===== config.mk =====
export PLATFORM = asap7
export DESIGN_NAME = sync_reg_source_queue_flat
export DESIGN_NICKNAME = d
export VERILOG_FILES = /design/src/rtl/sync_reg_source_queue_pkg.sv /design/src/rtl/sync_reg_source_queue_if.sv /design/src/rtl/sync_reg_source_queue_mem.sv /design/src/rtl/sync_reg_source_queue.sv /design/src/flat_wrapper.sv
export SDC_FILE = /design/constraint.sdc
export NUM_CORES = 1
export LEC_CHECK = 0
export BUFFER_PORTS_ARGS = -buffer_cell BUFx2_ASAP7_75t_R
export CORE_MARGIN = 0.75
export CORE_UTILIZATION = 59
export CORNER = TC
export DETAILED_ROUTE_END_ITERATION = 12
export PLACE_DENSITY = 0.95
export RECOVER_POWER = 100
export SLEW_MARGIN = 30
export SYNTH_ARGS = -nofsm -noshare
export SYNTH_HDL_FRONTEND = slang
export SYNTH_HIERARCHICAL = 1
export SYNTH_MINIMUM_KEEP_SIZE = 0
export SYNTH_SLANG_ARGS = --single-unit

===== constraint.sdc =====
# times in ps, capacitances in fF
create_clock -name CLK -period 680 [get_ports CLK]
set_input_delay 34 -clock CLK [delete_from_list [all_inputs] [get_ports CLK]]
set_output_delay 34 -clock CLK [all_outputs]
set_load 1 [all_outputs]

===== src/rtl/sync_reg_source_queue_pkg.sv =====
// Shared definitions for the synchronizer source-side staging queue.
package sync_reg_source_queue_pkg;

  localparam int COALESCE_OFF = 0;
  localparam int COALESCE_ON  = 1;

  // COUNT must represent 0..depth inclusive, hence one bit beyond the pointer width.
  function automatic int count_w(input int depth);
    return $clog2(depth) + 1;
  endfunction

endpackage


===== src/rtl/sync_reg_source_queue_if.sv =====
// Handshake bundle between local logic, the staging queue and the synchronizer.
interface sync_reg_source_queue_if #(
  parameter int width = 1,
  parameter int depth = 4
);
  import sync_reg_source_queue_pkg::*;

  localparam int CW = count_w(depth);

  logic             ENQ;
  logic [width-1:0] D_IN;
  logic             FULL_N;
  logic [CW-1:0]    COUNT;
  logic             sRDY;
  logic             sEN;
  logic [width-1:0] sD_OUT;
  logic             OVR;
  logic             ERR;

  modport slave (
    input  ENQ, D_IN, sRDY,
    output FULL_N, COUNT, sEN, sD_OUT, OVR, ERR
  );

  modport master (
    output ENQ, D_IN, sRDY,
    input  FULL_N, COUNT, sEN, sD_OUT, OVR, ERR
  );

endinterface


===== src/rtl/sync_reg_source_queue_mem.sv =====
// Unreset register-array storage for the staging queue: one write port, async read.
module sync_reg_queue_mem #(
  parameter int width = 1,
  parameter int depth = 4
) (
  input  logic                     clk,
  input  logic                     wr_en,
  input  logic [$clog2(depth)-1:0] wr_addr,
  input  logic [width-1:0]         wr_data,
  input  logic [$clog2(depth)-1:0] rd_addr,
  output logic [width-1:0]         rd_data
);

  logic [width-1:0] mem_q [depth];

  always_ff @(posedge clk) begin
    if (wr_en) begin
      mem_q[wr_addr] <= wr_data;
    end
  end

  assign rd_data = mem_q[rd_addr];

endmodule


===== src/rtl/sync_reg_source_queue.sv =====
// Circular FIFO staging register updates ahead of the handshake-pulse synchronizer,
// with an optional "latest value wins" overwrite policy when full.
module sync_reg_source_queue
  import sync_reg_source_queue_pkg::*;
#(
  parameter int width    = 1,
  parameter int depth    = 4,
  parameter int coalesce = COALESCE_OFF
) (
  input  logic                           CLK,
  input  logic                           RST,
  sync_reg_source_queue_if.slave         q
);

  localparam int PW = $clog2(depth);
  localparam int CW = count_w(depth);

  logic [PW-1:0] head_q, head_d;
  logic [PW-1:0] tail_q, tail_d;
  logic [CW-1:0] count_q, count_d;
  logic          full_n_q, full_n_d;
  logic          ovr_q, ovr_d;
  logic          err_q, err_d;

  logic          pop, push, overwrite, reject, full;
  logic          wr_en;
  logic [PW-1:0] wr_addr;

  always_comb begin
    pop       = q.sRDY && (count_q != '0);
    full      = (count_q == CW'(depth));
    push      = 1'b0;
    overwrite = 1'b0;
    reject    = 1'b0;
    if (q.ENQ) begin
      if (!full) begin
        push = 1'b1;
      end else if (coalesce == COALESCE_ON) begin
        // A same-cycle pop frees a slot, so a full coalescing queue can still append.
        if (pop) push = 1'b1;
        else     overwrite = 1'b1;
      end else begin
        reject = 1'b1;
      end
    end

    head_d   = pop  ? head_q + PW'(1) : head_q;
    tail_d   = push ? tail_q + PW'(1) : tail_q;
    count_d  = count_q + CW'(push) - CW'(pop);
    full_n_d = (count_d != CW'(depth));
    ovr_d    = overwrite;
    err_d    = err_q | reject;
    wr_en    = push | overwrite;
    wr_addr  = push ? tail_q : tail_q - PW'(1);
  end

  always_ff @(posedge CLK or posedge RST) begin
    if (RST) begin
      head_q   <= '0;
      tail_q   <= '0;
      count_q  <= '0;
      full_n_q <= 1'b0;
      ovr_q    <= 1'b0;
      err_q    <= 1'b0;
    end else begin
      head_q   <= head_d;
      tail_q   <= tail_d;
      count_q  <= count_d;
      full_n_q <= full_n_d;
      ovr_q    <= ovr_d;
      err_q    <= err_d;
    end
  end

  sync_reg_queue_mem #(
    .width (width),
    .depth (depth)
  ) u_mem (
    .clk     (CLK),
    .wr_en   (wr_en),
    .wr_addr (wr_addr),
    .wr_data (q.D_IN),
    .rd_addr (head_q),
    .rd_data (q.sD_OUT)
  );

  assign q.sEN    = pop;
  assign q.COUNT  = count_q;
  assign q.FULL_N = full_n_q;
  assign q.OVR    = ovr_q;
  assign q.ERR    = err_q;

endmodule


===== src/flat_wrapper.sv =====
// flat-port wrapper written by rule: the top's interface ports become plain ports
module sync_reg_source_queue_flat import sync_reg_source_queue_pkg::*;
#(
  parameter int width    = 1,
  parameter int depth    = 4,
  parameter int coalesce = COALESCE_OFF
)
  (CLK, RST, q_ENQ, q_D_IN, q_sRDY, q_FULL_N, q_COUNT, q_sEN, q_sD_OUT, q_OVR, q_ERR);
  sync_reg_source_queue_if #(.width(width), .depth(depth)) q_i ();
  input  logic CLK;
  input  logic RST;
  input wire logic [$bits(q_i.ENQ)-1:0] q_ENQ;
  input wire logic [$bits(q_i.D_IN)-1:0] q_D_IN;
  input wire logic [$bits(q_i.sRDY)-1:0] q_sRDY;
  output wire logic [$bits(q_i.FULL_N)-1:0] q_FULL_N;
  output wire logic [$bits(q_i.COUNT)-1:0] q_COUNT;
  output wire logic [$bits(q_i.sEN)-1:0] q_sEN;
  output wire logic [$bits(q_i.sD_OUT)-1:0] q_sD_OUT;
  output wire logic [$bits(q_i.OVR)-1:0] q_OVR;
  output wire logic [$bits(q_i.ERR)-1:0] q_ERR;
  assign q_i.ENQ = q_ENQ;
  assign q_i.D_IN = q_D_IN;
  assign q_i.sRDY = q_sRDY;
  assign q_FULL_N = q_i.FULL_N;
  assign q_COUNT = q_i.COUNT;
  assign q_sEN = q_i.sEN;
  assign q_sD_OUT = q_i.sD_OUT;
  assign q_OVR = q_i.OVR;
  assign q_ERR = q_i.ERR;
  sync_reg_source_queue #(.width(width), .depth(depth), .coalesce(coalesce)) u_core (.CLK(CLK), .RST(RST), .q(q_i));
endmodule

===== asap7_excerpts/config.mk =====
# Some lines of asap7/config.mk
# The design's config.mk overrides what is set with ?=.
export DONT_USE_CELLS          = *x1p*_ASAP7* *xp*_ASAP7*
export DONT_USE_CELLS          += SDF* ICG*
export PLACE_DENSITY ?= 0.60
export MIN_ROUTING_LAYER       ?= M2
export MIN_CLK_ROUTING_LAYER   ?= M4
export MAX_ROUTING_LAYER       ?= M7

===== asap7_excerpts/tech.lef =====
# Some lines of asap7/lef/asap7_tech_1x_201209.lef
LAYER M2
  TYPE ROUTING ;
  DIRECTION HORIZONTAL ;
  WIDTH 0.018 ;
  PITCH 0.045 0.036 ;
END M2
LAYER M3
  TYPE ROUTING ;
  DIRECTION VERTICAL ;
  PITCH 0.036 ;
  WIDTH 0.018 ;
END M3
LAYER M4
  TYPE ROUTING ;
  DIRECTION HORIZONTAL ;
  PITCH 0.048 ;
  WIDTH 0.024 ;
END M4
LAYER M5
  TYPE ROUTING ;
  DIRECTION VERTICAL ;
  PITCH 0.048 ;
  WIDTH 0.024 ;
END M5
LAYER M6
  TYPE ROUTING ;
  DIRECTION HORIZONTAL ;
  PITCH 0.064 ;
  WIDTH 0.032 ;
END M6
LAYER M7
  TYPE ROUTING ;
  DIRECTION VERTICAL ;
  PITCH 0.064 ;
  WIDTH 0.032 ;
  TYPE ROUTING ;
  DIRECTION VERTICAL ;
END M7
# Some lines of asap7/lef/asap7sc7p5t_28_R_1x_220121a.lef
SITE asap7sc7p5t
  CLASS CORE ;
  SIZE 0.054 BY 0.270 ;
END asap7sc7p5t

===== asap7_excerpts/setRC.tcl =====
# Some lines of asap7/setRC.tcl
# kohm/um and fF/um, for estimates until the routed wires are extracted.
set_layer_rc -layer M2 -resistance 4.62311E-02 -capacitance 1.84542E-01
set_layer_rc -layer M3 -resistance 3.63251E-02 -capacitance 1.53955E-01
set_layer_rc -layer M4 -resistance 2.03083E-02 -capacitance 1.89434E-01
set_layer_rc -layer M5 -resistance 1.93005E-02 -capacitance 1.71593E-01
set_layer_rc -layer M6 -resistance 1.18619E-02 -capacitance 1.76146E-01
set_layer_rc -layer M7 -resistance 1.25311E-02 -capacitance 1.47030E-01
set_wire_rc -signal -resistance 3.23151E-02 -capacitance 1.73323E-01
set_wire_rc -clock -resistance 5.13971E-02 -capacitance 1.44549E-01

===== asap7_excerpts/cells.lib =====
/* An excerpt, not the whole library; the values are those that the flow read. Cells: for some kinds
   of gate, the type with the most total area after synthesis of the first run. Some cells of the
   worst setup path after layout of the first run are included. Delay tables are given for some arcs
   of that path, cut to the rows and columns near its slews and loads. Where several tables fit an
   arc's edges, the slowest sets its delay; tables that set no delay on this path are left out. The
   other tables are samples, cut to their first index points. All files have the units and
   conditions of the first. Other cells, attributes and tables are omitted. */
/* asap7/lib/NLDM/asap7sc7p5t_INVBUF_RVT_TT_nldm_220122.lib.gz */
library (asap7sc7p5t_INVBUF_RVT_TT_nldm_211120) {
  delay_model : table_lookup;
  capacitive_load_unit (1,ff);
  leakage_power_unit : "1pW";
  time_unit : "1ps";
  voltage_unit : "1V";
  input_threshold_pct_fall : 50;
  input_threshold_pct_rise : 50;
  nom_temperature : 25;
  nom_voltage : 0.7;
  output_threshold_pct_fall : 50;
  output_threshold_pct_rise : 50;
  slew_lower_threshold_pct_fall : 10;
  slew_lower_threshold_pct_rise : 10;
  slew_upper_threshold_pct_fall : 90;
  slew_upper_threshold_pct_rise : 90;
  operating_conditions (PVT_0P7V_25C) {
    process : 1;
    temperature : 25;
    voltage : 0.7;
  }
  cell (INVx1_ASAP7_75t_R) {
    area : 0.04374;
    leakage_power () {
      value : 51.1588;
    }
    pin (Y) {
      direction : output;
      function : "!A";
      max_capacitance : 46.08;
    }
    pin (A) {
      direction : input;
      capacitance : 0.619928;
    }
  }
}
/* asap7/lib/NLDM/asap7sc7p5t_OA_RVT_TT_nldm_211120.lib.gz */
library (asap7sc7p5t_OA_RVT_TT_nldm_211120) {
  lu_table_template (delay_template_7x7_x1) {
    variable_1 : input_net_transition;
    variable_2 : total_output_net_capacitance;
  }
  cell (OAI21x1_ASAP7_75t_R) {
    area : 0.11664;
    pin (Y) {
      direction : output;
      function : "(!A1 * !A2) + (!B)";
      max_capacitance : 46.08;
      timing () {
        related_pin : "B";
        timing_sense : negative_unate;
        timing_type : combinational;
        when : "(!A1 * A2)";
        cell_fall (delay_template_7x7_x1) {
          index_1 ("20, 40, 80");
          index_2 ("0.72, 1.44, 2.88");
          values ( \
            "12.418, 15.0063, 19.373", \
            "15.9785, 19.4435, 25.0625", \
            "20.6534, 25.3402, 32.9824" \
          );
        }
      }
    }
    pin (A1) {
      direction : input;
      capacitance : 1.1124;
    }
    pin (A2) {
      direction : input;
      capacitance : 0.952497;
    }
    pin (B) {
      direction : input;
      capacitance : 1.25069;
    }
  }
}
/* asap7/lib/NLDM/asap7sc7p5t_SEQ_RVT_TT_nldm_220123.lib */
library (asap7sc7p5t_SEQ_RVT_TT_nldm_220123) {
  lu_table_template (delay_template_7x7) {
    variable_1 : input_net_transition;
    variable_2 : total_output_net_capacitance;
  }
  power_lut_template (passive_power_template_7x1) {
    variable_1 : input_transition_time;
  }
  cell (DFFASRHQNx1_ASAP7_75t_R) {
    area : 0.37908;
    leakage_power () {
      value : 288.555;
    }
    pin (QN) {
      direction : output;
      function : "IQN";
      max_capacitance : 46.08;
      timing () {
        related_pin : "CLK";
        timing_sense : non_unate;
        timing_type : rising_edge;
        cell_fall (delay_template_7x7) {
          index_1 ("20, 40");
          index_2 ("5.76, 11.52");
          values ( \
            "85.7377, 107.359", \
            "91.4094, 113.046" \
          );
        }
      }
    }
    pin (CLK) {
      direction : input;
      capacitance : 0.462899;
      internal_power () {
        when : "(!D * !RESETN * !SETN * !QN)";
        rise_power (passive_power_template_7x1) {
          index_1 ("5, 10");
          values ( \
            "0.267014, 0.264108" \
          );
        }
      }
    }
    pin (D) {
      direction : input;
      capacitance : 0.561679;
    }
    pin (RESETN) {
      direction : input;
      capacitance : 0.73979;
    }
    pin (SETN) {
      direction : input;
      capacitance : 1.07945;
    }
    ff (IQN,IQNN) {
      clear : "!SETN";
      clocked_on : "CLK";
      next_state : "!D";
      preset : "!RESETN";
    }
  }
}
/* asap7/lib/NLDM/asap7sc7p5t_SIMPLE_RVT_TT_nldm_211120.lib.gz */
library (asap7sc7p5t_SIMPLE_RVT_TT_nldm_211120) {
  lu_table_template (delay_template_7x7_x1) {
    variable_1 : input_net_transition;
    variable_2 : total_output_net_capacitance;
  }
  cell (FAx1_ASAP7_75t_R) {
    area : 0.20412;
    pin (CON) {
      direction : output;
      function : "(!A * !B) + (!A * !CI) + (!B * !CI)";
      max_capacitance : 46.08;
      timing () {
        related_pin : "B";
        timing_sense : negative_unate;
        timing_type : combinational;
        when : "(!A * CI)";
        cell_rise (delay_template_7x7_x1) {
          index_1 ("10, 20, 40, 80");
          index_2 ("1.44, 2.88");
          values ( \
            "27.8644, 39.2851", \
            "31.0582, 42.4856", \
            "37.3889, 48.8179", \
            "48.7859, 62.1696" \
          );
        }
      }
    }
    pin (SN) {
      direction : output;
      function : "(A * B * !CI) + (A * !B * CI) + (!A * B * CI) + (!A * !B * !CI)";
      max_capacitance : 46.08;
    }
    pin (A) {
      direction : input;
      capacitance : 1.82696;
    }
    pin (B) {
      direction : input;
      capacitance : 1.99671;
    }
    pin (CI) {
      direction : input;
      capacitance : 1.49446;
    }
  }
  cell (OR2x4_ASAP7_75t_R) {
    area : 0.11664;
    pin (Y) {
      direction : output;
      function : "(A) + (B)";
      max_capacitance : 184.32;
      timing () {
        related_pin : "B";
        timing_sense : positive_unate;
        timing_type : combinational;
        cell_rise (delay_template_7x7_x1) {
          index_1 ("10, 20, 40");
          index_2 ("2.88, 5.76");
          values ( \
            "26.0339, 29.9019", \
            "29.5405, 33.3736", \
            "36.2007, 39.9833" \
          );
        }
      }
    }
    pin (A) {
      direction : input;
      capacitance : 0.505422;
    }
    pin (B) {
      direction : input;
      capacitance : 0.519953;
    }
  }
  cell (XNOR2x1_ASAP7_75t_R) {
    area : 0.17496;
    leakage_power () {
      value : 232.348;
    }
    pin (Y) {
      direction : output;
      function : "(A * B) + (!A * !B)";
      max_capacitance : 46.08;
    }
    pin (A) {
      direction : input;
      capacitance : 1.51956;
    }
    pin (B) {
      direction : input;
      capacitance : 1.51635;
    }
  }
  cell (XNOR2x2_ASAP7_75t_R) {
    area : 0.16038;
    pin (Y) {
      direction : output;
      function : "(A * B) + (!A * !B)";
      max_capacitance : 92.16;
      timing () {
        related_pin : "B";
        timing_sense : negative_unate;
        timing_type : combinational;
        when : "!A";
        cell_fall (delay_template_7x7_x1) {
          index_1 ("10, 20, 40");
          index_2 ("1.44, 2.88");
          values ( \
            "35.6131, 39.2336", \
            "38.2382, 41.883", \
            "42.1618, 45.8018" \
          );
        }
      }
    }
    pin (A) {
      direction : input;
      capacitance : 0.972655;
    }
    pin (B) {
      direction : input;
      capacitance : 0.940348;
    }
  }
}

After elaboration in Yosys (flattened, before gate mapping)
Memory sizes are Yosys's and may differ from the RTL's. Cells that the tools add are included.

Register bits after elaboration: 9. Memory bits (writable): 4. Output and inout port bits: 8. Logic and storage cells: 23. Memories kept: 1.

Add/sub/neg operators: 5. Equal/unequal tests: 2. Muxes and demuxes: 7. Bitwise logic cells: 1. Reductions and logical operators: 2.

Memory list: u_core.u_mem.mem_q (words 4, bits a word 1, read ports 1, clocked after Yosys merged registers in 0, wr ports 1, line sync_reg_source_queue_mem.sv:14) `logic [width-1:0] mem_q [depth];`.

Operators with widths (number): $mux 1 (6); $add 2x1->2 const B (2); $add 3x1->3 (1); $eq 3x3->1 const B (1); $ne 3x3->1 const B (1); $reduce_bool 3->1 (1); $sub 3x1->3 (1); $mux 2 (1); $sub 2x1->2 const B (1); $logic_and 1x1->1 (1); $or 1x1->1 (1).

Longest topological paths before layout
Gate-level depths: netlist of the first run.

Depth after elaboration: 6. Gate-level depth with buffers: 9.

Modules after synthesis
The synthesis of the first run kept the hierarchy.

By module, submodules not included: sync_reg_source_queue (instances 1, cells an instance 53, area an instance 8.209 um2, sequential area each 3.412 um2); sync_reg_queue_mem (instances 1, cells an instance 28, area an instance 3.106 um2, sequential area each 1.166 um2).

Least setup slack after synthesis of the first run
No wires, ideal clock.

Path kind: register to register. Start: register u_core.count_q[1] (netlist: u_core/q.COUNT[1]). End: register u_core.full_n_q (netlist: u_core/q.FULL_N). Setup time: 18.6 ps. Arrival time: 301.9 ps. Data required time: 661.4 ps. Path slack: 359.6 ps. Cell stages (with the launch flop): 10. Path buffers: 1. Clock period less this slack: 320.4 ps. Cell sequence: DFFASRHQNx1 -> NAND2x2 -> OA21x2 -> BUFx6f -> OAI21x1 -> FAx1 -> XNOR2x1 -> XNOR2x2 -> NAND2x1 -> OR2x6.

Elaborated cells between the ends (all ways): 8. Classes of those cells: 2 x add/sub; 2 x eq/ne; 2 x mux; 2 x reduce/logical.

RTL lines: start, declared (line sync_reg_source_queue.sv:20) `logic [CW-1:0] count_q, count_d;`; start signal, assigned (line sync_reg_source_queue.sv:68) `count_q <= count_d;`; $reduce_bool 3->1 (line sync_reg_source_queue.sv:30) `pop = q.sRDY && (count_q != '0);`; $logic_and 1x1->1 (line sync_reg_source_queue.sv:30); named net q_sEN (line flat_wrapper.sv:17) `output wire logic [$bits(q_i.sEN)-1:0] q_sEN;`; $sub 3x1->3 (line sync_reg_source_queue.sv:49) `count_d = count_q + CW'(push) - CW'(pop);`; named net u_core.count_d[2] (line sync_reg_source_queue.sv:20); $ne 3x3->1 (line sync_reg_source_queue.sv:50) `full_n_d = (count_d != CW'(depth));`; named net u_core.full_n_d (line sync_reg_source_queue.sv:21) `logic full_n_q, full_n_d;`; end signal, assigned (line sync_reg_source_queue.sv:69) `full_n_q <= full_n_d;`; end, declared (line sync_reg_source_queue.sv:21).

The timed path passes the listed nets, and every way through them passes these cells. A chain may end at the register's enable or synchronous reset.

Worst setup path in the final report of the first run
Start: register u_core.count_q[1] (netlist: u_core/q.COUNT[1]). End: register u_core.full_n_q (netlist: u_core/q.FULL_N).

Cells in the longest elaborated chain, start to end: 6. Elaborated cells between the ends (all ways): 8. Classes of those cells: 2 x add/sub; 2 x eq/ne; 2 x mux; 2 x reduce/logical.

RTL lines: $eq 3x3->1 (line sync_reg_source_queue.sv:31) `full = (count_q == CW'(depth));`; $mux 1 (line sync_reg_source_queue.sv:36) `if (!full) begin`; $mux 1 (line sync_reg_source_queue.sv:35) `if (q.ENQ) begin`; $add 3x1->3 (line sync_reg_source_queue.sv:49); $sub 3x1->3 (*) (line sync_reg_source_queue.sv:49); named net u_core.count_d[2] (line sync_reg_source_queue.sv:20); $ne 3x3->1 (*) (line sync_reg_source_queue.sv:50); named net u_core.full_n_d (line sync_reg_source_queue.sv:21).

The timed path passes the listed nets; every way through them passes the cells marked *.

Cells and area after synthesis of the first run, for the excerpt's cell types
Cells by type: DFFASRHQNx1 (number 9, total area 3.412 um2); INVx1 (number 16, total area 0.700 um2); XNOR2x1 (number 4, total area 0.700 um2); XNOR2x2 (number 3, total area 0.481 um2); FAx1 (number 1, total area 0.204 um2); OAI21x1 (number 1, total area 0.117 um2); other types (23) (number 47, total area 5.701 um2); all cells (number 81, total area 11.314 um2).

Cell delays on the worst setup path of the routed design of the first run
With extracted wires. A load is pins plus wire; the timer also models wire resistance, so a delay can differ from the table's value at that load.

Path kind: register to register. Launch clock arrival: 41.3 ps.

Arcs: DFFASRHQNx1 (pins CLK to QN, edge in and out rise to fall, wire delay to the input 0.0 ps, input transition 23.8 ps, fanout 5, load capacitance 6.87 fF, cell delay 90.8 ps, arrival at the output 132.2 ps); NAND2x2 (pins B to Y, edge in and out fall to rise, wire delay to the input 0.4 ps, input transition 65.5 ps, fanout 3, load capacitance 2.50 fF, cell delay 26.3 ps, arrival at the output 158.9 ps); OA21x2 (pins A2 to Y, edge in and out rise to rise, wire delay to the input 0.2 ps, input transition 28.3 ps, fanout 4, load capacitance 3.83 fF, cell delay 32.9 ps, arrival at the output 191.9 ps); OAI21x1 (pins B to Y, edge in and out rise to fall, wire delay to the input 0.7 ps, input transition 23.1 ps, fanout 1, load capacitance 2.06 fF, cell delay 17.6 ps, arrival at the output 210.2 ps); FAx1 (pins B to CON, edge in and out fall to rise, wire delay to the input 0.1 ps, input transition 20.8 ps, fanout 1, load capacitance 1.53 fF, cell delay 32.0 ps, arrival at the output 242.3 ps); XNOR2x1 (pins B to Y, edge in and out rise to rise, wire delay to the input 0.1 ps, input transition 53.1 ps, fanout 1, load capacitance 1.08 fF, cell delay 29.5 ps, arrival at the output 271.9 ps); XNOR2x2 (pins B to Y, edge in and out rise to fall, wire delay to the input 0.1 ps, input transition 30.3 ps, fanout 2, load capacitance 1.65 fF, cell delay 40.8 ps, arrival at the output 312.7 ps); NAND2x1 (pins B to Y, edge in and out fall to rise, wire delay to the input 0.1 ps, input transition 13.6 ps, fanout 1, load capacitance 0.59 fF, cell delay 10.7 ps, arrival at the output 323.5 ps); OR2x4 (pins B to Y, edge in and out rise to rise, wire delay to the input 0.0 ps, input transition 24.7 ps, fanout 1, load capacitance 0.59 fF, cell delay 28.1 ps, arrival at the output 351.7 ps).

Arrival time: 351.7 ps. Data required time: 707.7 ps. Path slack: 356.0 ps.

==> results.sh, run 1 <==
export IMPL_initial_core_util=0.6467
export IMPL_drc_errors=0
export IMPL_cts_tree="done"
export IMPL_max_freq_mhz=3086
export IMPL_die_height_microns=5.879
export IMPL_cts_resized=0
export IMPL_min_period_ps=324.0
export IMPL_synth_cell_types=29
export IMPL_antenna_cells=0
export IMPL_cts_root_buf="BUFx2"
export IMPL_grt_pass1_vias=688
export IMPL_cts_hold_buf=0
export IMPL_switching_share=0.3808
export IMPL_stdcell_count=131
export IMPL_insertion_delay_ps=41
export IMPL_vdd_drop_max_mv=3.458
export IMPL_p_per_area_nw_per_um2=11120
export IMPL_grt_remaining_overflow=0
export IMPL_power_net_switching_w=0.00005515
export IMPL_cts_buffers=3
export IMPL_first_pass_iters=2
export IMPL_dp_cells=127
export IMPL_grt_start_max_net_pins=10
export IMPL_grt_pass1_wl_microns=278
export IMPL_final_setup_tns_ps=0
export IMPL_clockBufferDepth=2
export IMPL_rr_startpoint="u_core/q.COUNT[1]"
export IMPL_rsz0062_at_grt="no"
export IMPL_rows=15
export IMPL_htree_levels=1
export IMPL_drive_gt1_frac=0.3663
export IMPL_finalHoldViolCount=0
export IMPL_layout_area_overhead_vs_synth_pct=15.08
export IMPL_drt_vias_per_instance=5.229
export IMPL_drv_cap=0
export IMPL_track_usage=0.06481
export IMPL_outcome="completed"
export IMPL_ys_seq_area_frac=0.4046
export IMPL_start_kind="register"
export IMPL_n_fill_cell=82
export IMPL_portBuffers=11
export IMPL_regArea_sq_um=4.578
export IMPL_design_portCount=13
export IMPL_power_frac_seq=0.370
export IMPL_worstSetupStartpoint="u_core/q.COUNT[1]"
export IMPL_leakagePower_nw=8.290
export IMPL_cp_end_kind="register"
export IMPL_ys_flop_type="DFFASRHQNx1"
export IMPL_fin_crit_sh=0.4765
export IMPL_crit_type="register to register"
export IMPL_worstPathRequired_ps=708
export IMPL_final_max_slew_violation_count=0
export IMPL_p_clk_frac=0.091
export IMPL_dr_first_iter_drc_count=4
export IMPL_synth_cells=81
export IMPL_combinationalPowerShare=0.540
export IMPL_yosys_warnings=34
export IMPL_fin_nets=108
export IMPL_critical_path_cell_chain="NAND2x2 -> OA21x2 -> OAI21x1 -> FAx1 -> XNOR2x1 -> XNOR2x2 -> NAND2x1 -> OR2x4"
export IMPL_arrival_ps=352
export IMPL_cpPeakStageDelay_ps=91
export IMPL_wl_microns=156
export IMPL_cts_setup_buffers=0
export IMPL_setup_violations=0
export IMPL_ys_ff_latch=13
export IMPL_async_flop_share=0.6923
export IMPL_dpl_hpwl_microns=131.7
export IMPL_path_clk_slew_ps=24
export IMPL_cp_slowest_cell="DFFASRHQNx1"
export IMPL_finalClockSkew_ps=2.894
export IMPL_multi_input_area_sq_um=5.190
export IMPL_holdWs_ps=3.195
export IMPL_cts_sinks=13
export IMPL_place_congestion=0.5136
export IMPL_syn_area_per_cell_sq_um=0.1397
export IMPL_die_w_microns=5.879
export IMPL_vias=685
export IMPL_netlist_area_sq_um=11.31
export IMPL_critical_path_max_fanout=5
export IMPL_worst_pin_slew_ps=81.31
export IMPL_routedWlPerCell_microns=1.191
export IMPL_ant_nets=0
export IMPL_p_int_w=0.00008968
export IMPL_core_area_sq_um=17.50
export IMPL_hold_path_class="input port to asynchronous set/reset pin"
export IMPL_die_area_sq_um=34.56
export IMPL_slew_headroom=0.7459
[cell families (layout without fill, tap and decap cells)]
group | after synthesis | in the layout | synth area share
and+or+nand+nor | 22 | 22 | 0.2075
buffers and inverters | 21 | 33 | 0.1070
AOI/OAI and AO/OA | 15 | 15 | 0.1508
DFF | 13 | 13 | 0.4046
xor gates and xnor gates | 7 | 7 | 0.1044
other | 2 | 10 | 0.007732
adders and majority gates | 1 | 1 | 0.01804
[power groups by stage]
| stage | Combinational, W | Clock [W] | Sequential [W] |
|---|---|---|---|
| after floorplan | 0.0000734 | 0 | 0.0000531 |
| after global placement | 0.0000808 | 0 | 0.0000539 |
| after detailed placement | 0.0000827 | 0 | 0.0000545 |
| after CTS | 0.0000831 | 0.0000131 | 0.0000536 |
| after global routing | 0.0000825 | 0.0000140 | 0.0000543 |
| final | 0.0000781 | 0.0000131 | 0.0000535 |
[metal layers]
metal,vias to the layer above,wire length (microns),track usage
M7,-,0,0
M6,0,0,0
M3,37,80,0.1314
M1,268,-,-
M5,0,8,0.03632
M2,368,55,0.1327
M4,12,11,0.01743
[critical path: cells and delay by family (launching register included)]
kind	cells	cell delay [ps]
XOR/XNOR	2	70
AO/OA/AOI/OAI	2	50
adder cells (fa/ha/maj)	1	32
AND/OR/NAND/NOR	3	65
flip-flops	1	91
[area by class of cell]
class	count	share of cell area
Sequential cell	13	0.3516
Inverter	18	0.06495
Tap cell	30	0.06719
Multi-Input combinational cell	45	0.3987
Timing Repair Buffer	11	0.06159
Tie cell	10	0.03359
Clock buffer	4	0.02240
[path summary, 6_finish.rpt]
kind | endpoint | slack, ps | cells after the start
min reg2reg | u_core/head_q[1] | 60 | 1
min | u_core/q.ERR | 3 | 2
max in group asynchronous | u_core/head_q[1] | 655 | 2
max reg2reg | u_core/q.FULL_N | 356 | 8
max | u_core/q.FULL_N | 356 | 8
min in group CLK | u_core/u_mem/mem_q[3] | 17 | 2
[cell usage in the layout (no fill, tap or decap), types with 2 or more instances in the layout]
cell          n
XNOR2x1       4
BUFx2        15
INVx1        16
NAND2x1       4
AO21x2        4
NOR2x1        5
OA21x2        5
XNOR2x2       3
AND4x1        3
TIEHIx1       9
OR3x1         3
AND2x2        2
AO21x1        2
DFFASRHQNx1   9
DFFHQNx1      4
[cell usage after synthesis (2+ instances only)]
master        n  area, sq um
NOR2x1        4       0.3499
DFFHQNx1      4        1.166
DFFASRHQNx1   9        3.412
XNOR2x1       4       0.6998
AND2x4        3       0.4374
XNOR2x2       3       0.4811
AND4x1        3       0.3062
NAND2x1       4       0.3499
AO21x2        4       0.4082
INVx1        16       0.6998
AO21x1        2       0.1750
OA21x2        5       0.5103
OR3x1         3       0.2624
BUFx6f        2       0.2916
[per-stage QoR]
stage          instance area (sq um)  power [W]    util  setup slack (ps)
4_1_cts                        13.27  0.0001498  0.7583             353.8
3_3_place_gp                   12.98  0.0001347  0.7417             363.1
3_5_place_dp                   12.98  0.0001372  0.7417             357.3
2_1_floorplan                  11.66  0.0001265       -             359.6
5_1_grt                        13.02  0.0001508  0.7442             346.1
6_report                       13.02  0.0001448  0.7442             356.0
[flip-flops by register name (all words and copies together) (netlist names)]
| signal | cells |
|---|---|
| u_core/q.COUNT | 3 |
| u_core/head_q | 2 |
| u_core/q.FULL_N | 1 |
| u_core/q.ERR | 1 |
| u_core/u_mem/mem_q | 4 |
| u_core/tail_q | 2 |
Power figures use the tool's default switching activity.
==> inputs of run 2 (changes only) <==
--- a/config.mk
+++ b/config.mk
@@ -5,12 +5,13 @@
 export SDC_FILE = /design/constraint.sdc
 export NUM_CORES = 1
 export LEC_CHECK = 0
+export ABC_AREA = 1
 export BUFFER_PORTS_ARGS = -buffer_cell BUFx2_ASAP7_75t_R
 export CORE_MARGIN = 0.75
-export CORE_UTILIZATION = 59
+export CORE_UTILIZATION = 56
 export CORNER = TC
 export DETAILED_ROUTE_END_ITERATION = 12
-export PLACE_DENSITY = 0.95
+export PLACE_DENSITY = 0.91
 export RECOVER_POWER = 100
 export SLEW_MARGIN = 30
 export SYNTH_ARGS = -nofsm -noshare
==> constraint.sdc (replaced) <==
# times in ps, capacitances in fF
create_clock -name CLK -period 310 [get_ports CLK]
set_input_delay 15.5 -clock CLK [delete_from_list [all_inputs] [get_ports CLK]]
set_output_delay 15.5 -clock CLK [all_outputs]
set_load 1 [all_outputs]
==> results.sh, run 2 <==
export IMPL_outcome="completed"
export IMPL_cpMostUsedCell="XOR2x2"
export IMPL_synth_cell_types=24
export IMPL_path_clk_slew_ps=26
export IMPL_hold_path_class="input port to asynchronous set/reset pin"
export IMPL_setup_violations=0
export IMPL_crit_type="register to register"
export IMPL_fin_nets=132
export IMPL_worstPathRequired_ps=338
export IMPL_routed_top_layer="M5"
export IMPL_dpl_hpwl_microns=137.6
export IMPL_critical_path_cell_chain="BUFx3 -> AND2x4 -> AOI21x1 -> NAND2x2 -> BUFx6f -> FAx1 -> XOR2x2 -> XOR2x2 -> NOR2x1 -> OAI21x1"
export IMPL_combinationalPowerShare=0.638
export IMPL_synth_top_cell_area_share=0.2786
export IMPL_n_fill_cell=116
export IMPL_grt_start_max_net_pins=10
export IMPL_power_net_switching_w=0.0001672
export IMPL_max_freq_mhz=3327
export IMPL_power_frac_seq=0.282
export IMPL_cp_end_kind="register"
export IMPL_p_per_area_nw_per_um2=24470
export IMPL_final_cell_mix="BUFx2, INVx1, OAI21x1"
export IMPL_cpPeakStageDelay_ps=72
export IMPL_fin_crit_sh=0.9696
export IMPL_post_place_ws_ps=5.469
export IMPL_drt_vias_per_instance=4.918
export IMPL_drive_gt1_frac=0.3840
export IMPL_final_max_slew_violation_count=0
export IMPL_grt_pass1_wl_microns=301
export IMPL_die_height_microns=6.176
export IMPL_worstSetupStartpoint="u_core/q.COUNT[1]"
export IMPL_die_w_microns=6.176
export IMPL_p_int_w=0.0002099
export IMPL_finalClockSkew_ps=3.442
export IMPL_htree_levels=1
export IMPL_switching_share=0.4434
export IMPL_ant_nets=0
export IMPL_min_period_ps=300.6
export IMPL_cts_sinks=13
export IMPL_first_pass_iters=2
export IMPL_timing_final_ws_setup_ps=9.426
export IMPL_vdd_drop_max_mv=7.388
export IMPL_finalHoldViolCount=0
export IMPL_syn_area_per_cell_sq_um=0.1331
export IMPL_clockBufferDepth=2
export IMPL_rows=17
export IMPL_insertion_delay_ps=43
export IMPL_dp_cells=148
export IMPL_holdWs_ps=0.03732
export IMPL_initial_core_util=0.5745
export IMPL_reg2regPathDepth=10
export IMPL_async_flop_share=0.6923
export IMPL_netlist_top_cells_count="INVx1, OAI21x1, NOR2x1"
export IMPL_core_area_sq_um=21.32
export IMPL_critical_path_max_fanout=3
export IMPL_track_usage=0.06657
export IMPL_portBuffers=11
export IMPL_layout_area_overhead_vs_synth_pct=25.84
export IMPL_leakagePower_nw=10.08
export IMPL_vias=782
export IMPL_cts_buffers=3
export IMPL_top_register="u_core/u_mem/mem_q"
export IMPL_cts_root_buf="BUFx2"
export IMPL_grt_remaining_overflow=0
export IMPL_ys_flop_type="DFFASRHQNx1"
export IMPL_worst_pin_slew_ps=74.96
export IMPL_final_common_cell="BUFx2"
export IMPL_m3WireLength_microns=112
export IMPL_largest_register_ffs=4
export IMPL_final_setup_tns_ps=0
export IMPL_rr_startpoint="u_core/q.COUNT[1]"
export IMPL_grt_pass1_vias=762
export IMPL_ys_ff_latch=13
export IMPL_rsz0062_at_grt="no"
export IMPL_cp_slowest_cell="DFFASRHQNx1"
export IMPL_stdcell_count=159
export IMPL_drc_errors=0
export IMPL_netlist_area_sq_um=12.25
export IMPL_cts_resized=0
export IMPL_synth_most_common_cell="INVx1"
export IMPL_ys_seq_area_frac=0.3738
export IMPL_routedWlPerCell_microns=1.214
export IMPL_m4_length_microns=6
export IMPL_start_kind="register"
export IMPL_synth_top_cells_by_area="DFFASRHQNx1, OAI21x1, DFFHQNx1"
export IMPL_die_area_sq_um=38.14
export IMPL_p_clk_frac=0.079
export IMPL_antenna_cells=0
export IMPL_design_portCount=13
export IMPL_slew_headroom=0.7657
export IMPL_m2_length_microns=61
export IMPL_synth_cells=92
export IMPL_dr_first_iter_drc_count=1
export IMPL_cts_tree="done"
export IMPL_wl_microns=193
export IMPL_place_congestion=0.4997
export IMPL_drv_cap=0
export IMPL_arrival_ps=329
export IMPL_netlist_top_cell_by_area="DFFASRHQNx1"
export IMPL_yosys_warnings=34
[run 2: worst paths after layout]
path	slack (ps)	endpoint
min in group CLK	3	u_core/u_mem/mem_q[1]
setup reg to reg	9	u_core/q.FULL_N
hold / removal	0.04	u_core/head_q[1]
setup / recovery	9	u_core/q.FULL_N
hold reg to reg	66	u_core/u_mem/mem_q[1]
max in group asynchronous	288	u_core/tail_q[0]
[run 2: through the flow]
step	util	total power [W]	instance area [sq um]
5_1_grt	0.7230	0.0003946	15.41
6_report	0.7230	0.0003772	15.41
4_1_cts	0.7031	0.0003656	14.99
3_3_place_gp	0.6826	0.0003320	14.55
3_5_place_dp	0.6826	0.0003366	14.55
2_1_floorplan	-	0.0003091	12.60
[run 2: cell families (layout without fill, tap and decap cells)]
group | Yosys count | after routing | share of synthesized area
buffers and inverters | 27 | 52 | 0.1298
and+or+nand+nor | 25 | 25 | 0.2238
AOI/OAI and AO/OA | 17 | 17 | 0.1571
DFF | 13 | 13 | 0.3738
xor gates and xnor gates | 7 | 7 | 0.09167
other | 2 | 10 | 0.007143
adders and majority gates | 1 | 1 | 0.01667
[run 2: what timing repair did]
item / 4_1_cts / 5_1_grt
hold buffers: 2 / 0
hold endpoints to repair: 10 / 0
endpoints found under the setup margin: 0 / 1
setup buffers: 0 / 5
[run 2: power groups by stage]
stage	Clock [W]	Combinational (W)	Sequential (W)
after floorplan	0	0.000199	0.000111
after global placement	0	0.000218	0.000114
after detailed placement	0	0.000221	0.000115
after CTS	0.0000294	0.000223	0.000113
after global routing	0.0000323	0.000254	0.000108
final	0.0000299	0.000241	0.000106
[run 2: final cells by class]
| cell class | count | area [sq um] | area share |
|---|---|---|---|
| multi-input combinational | 50 | 5.992 | 0.3888 |
| sequential | 13 | 4.578 | 0.2971 |
| timing repair buffer | 24 | 1.895 | 0.1230 |
| inverter | 24 | 1.225 | 0.07947 |
| tap | 34 | 0.9914 | 0.06433 |
| tie | 10 | 0.4374 | 0.02838 |
| clock buffer | 4 | 0.2916 | 0.01892 |
[run 2: worst max-delay path, delay by kind of cell (launching register included)]
kind	cells	cell delay [ps]
flops	1	72
buf+inv	2	47
fa+ha+maj	1	24
simple gates	3	46
compound gates	2	28
xor+xnor	2	68
[run 2: metal layers]
layer | vias up | GRT usage
M4 | 16 | 0.02128
M7 | - | 0
M3 | 26 | 0.1404
M5 | 0 | 0.03922
M1 | 319 | -
M2 | 421 | 0.1255
M6 | 0 | 0
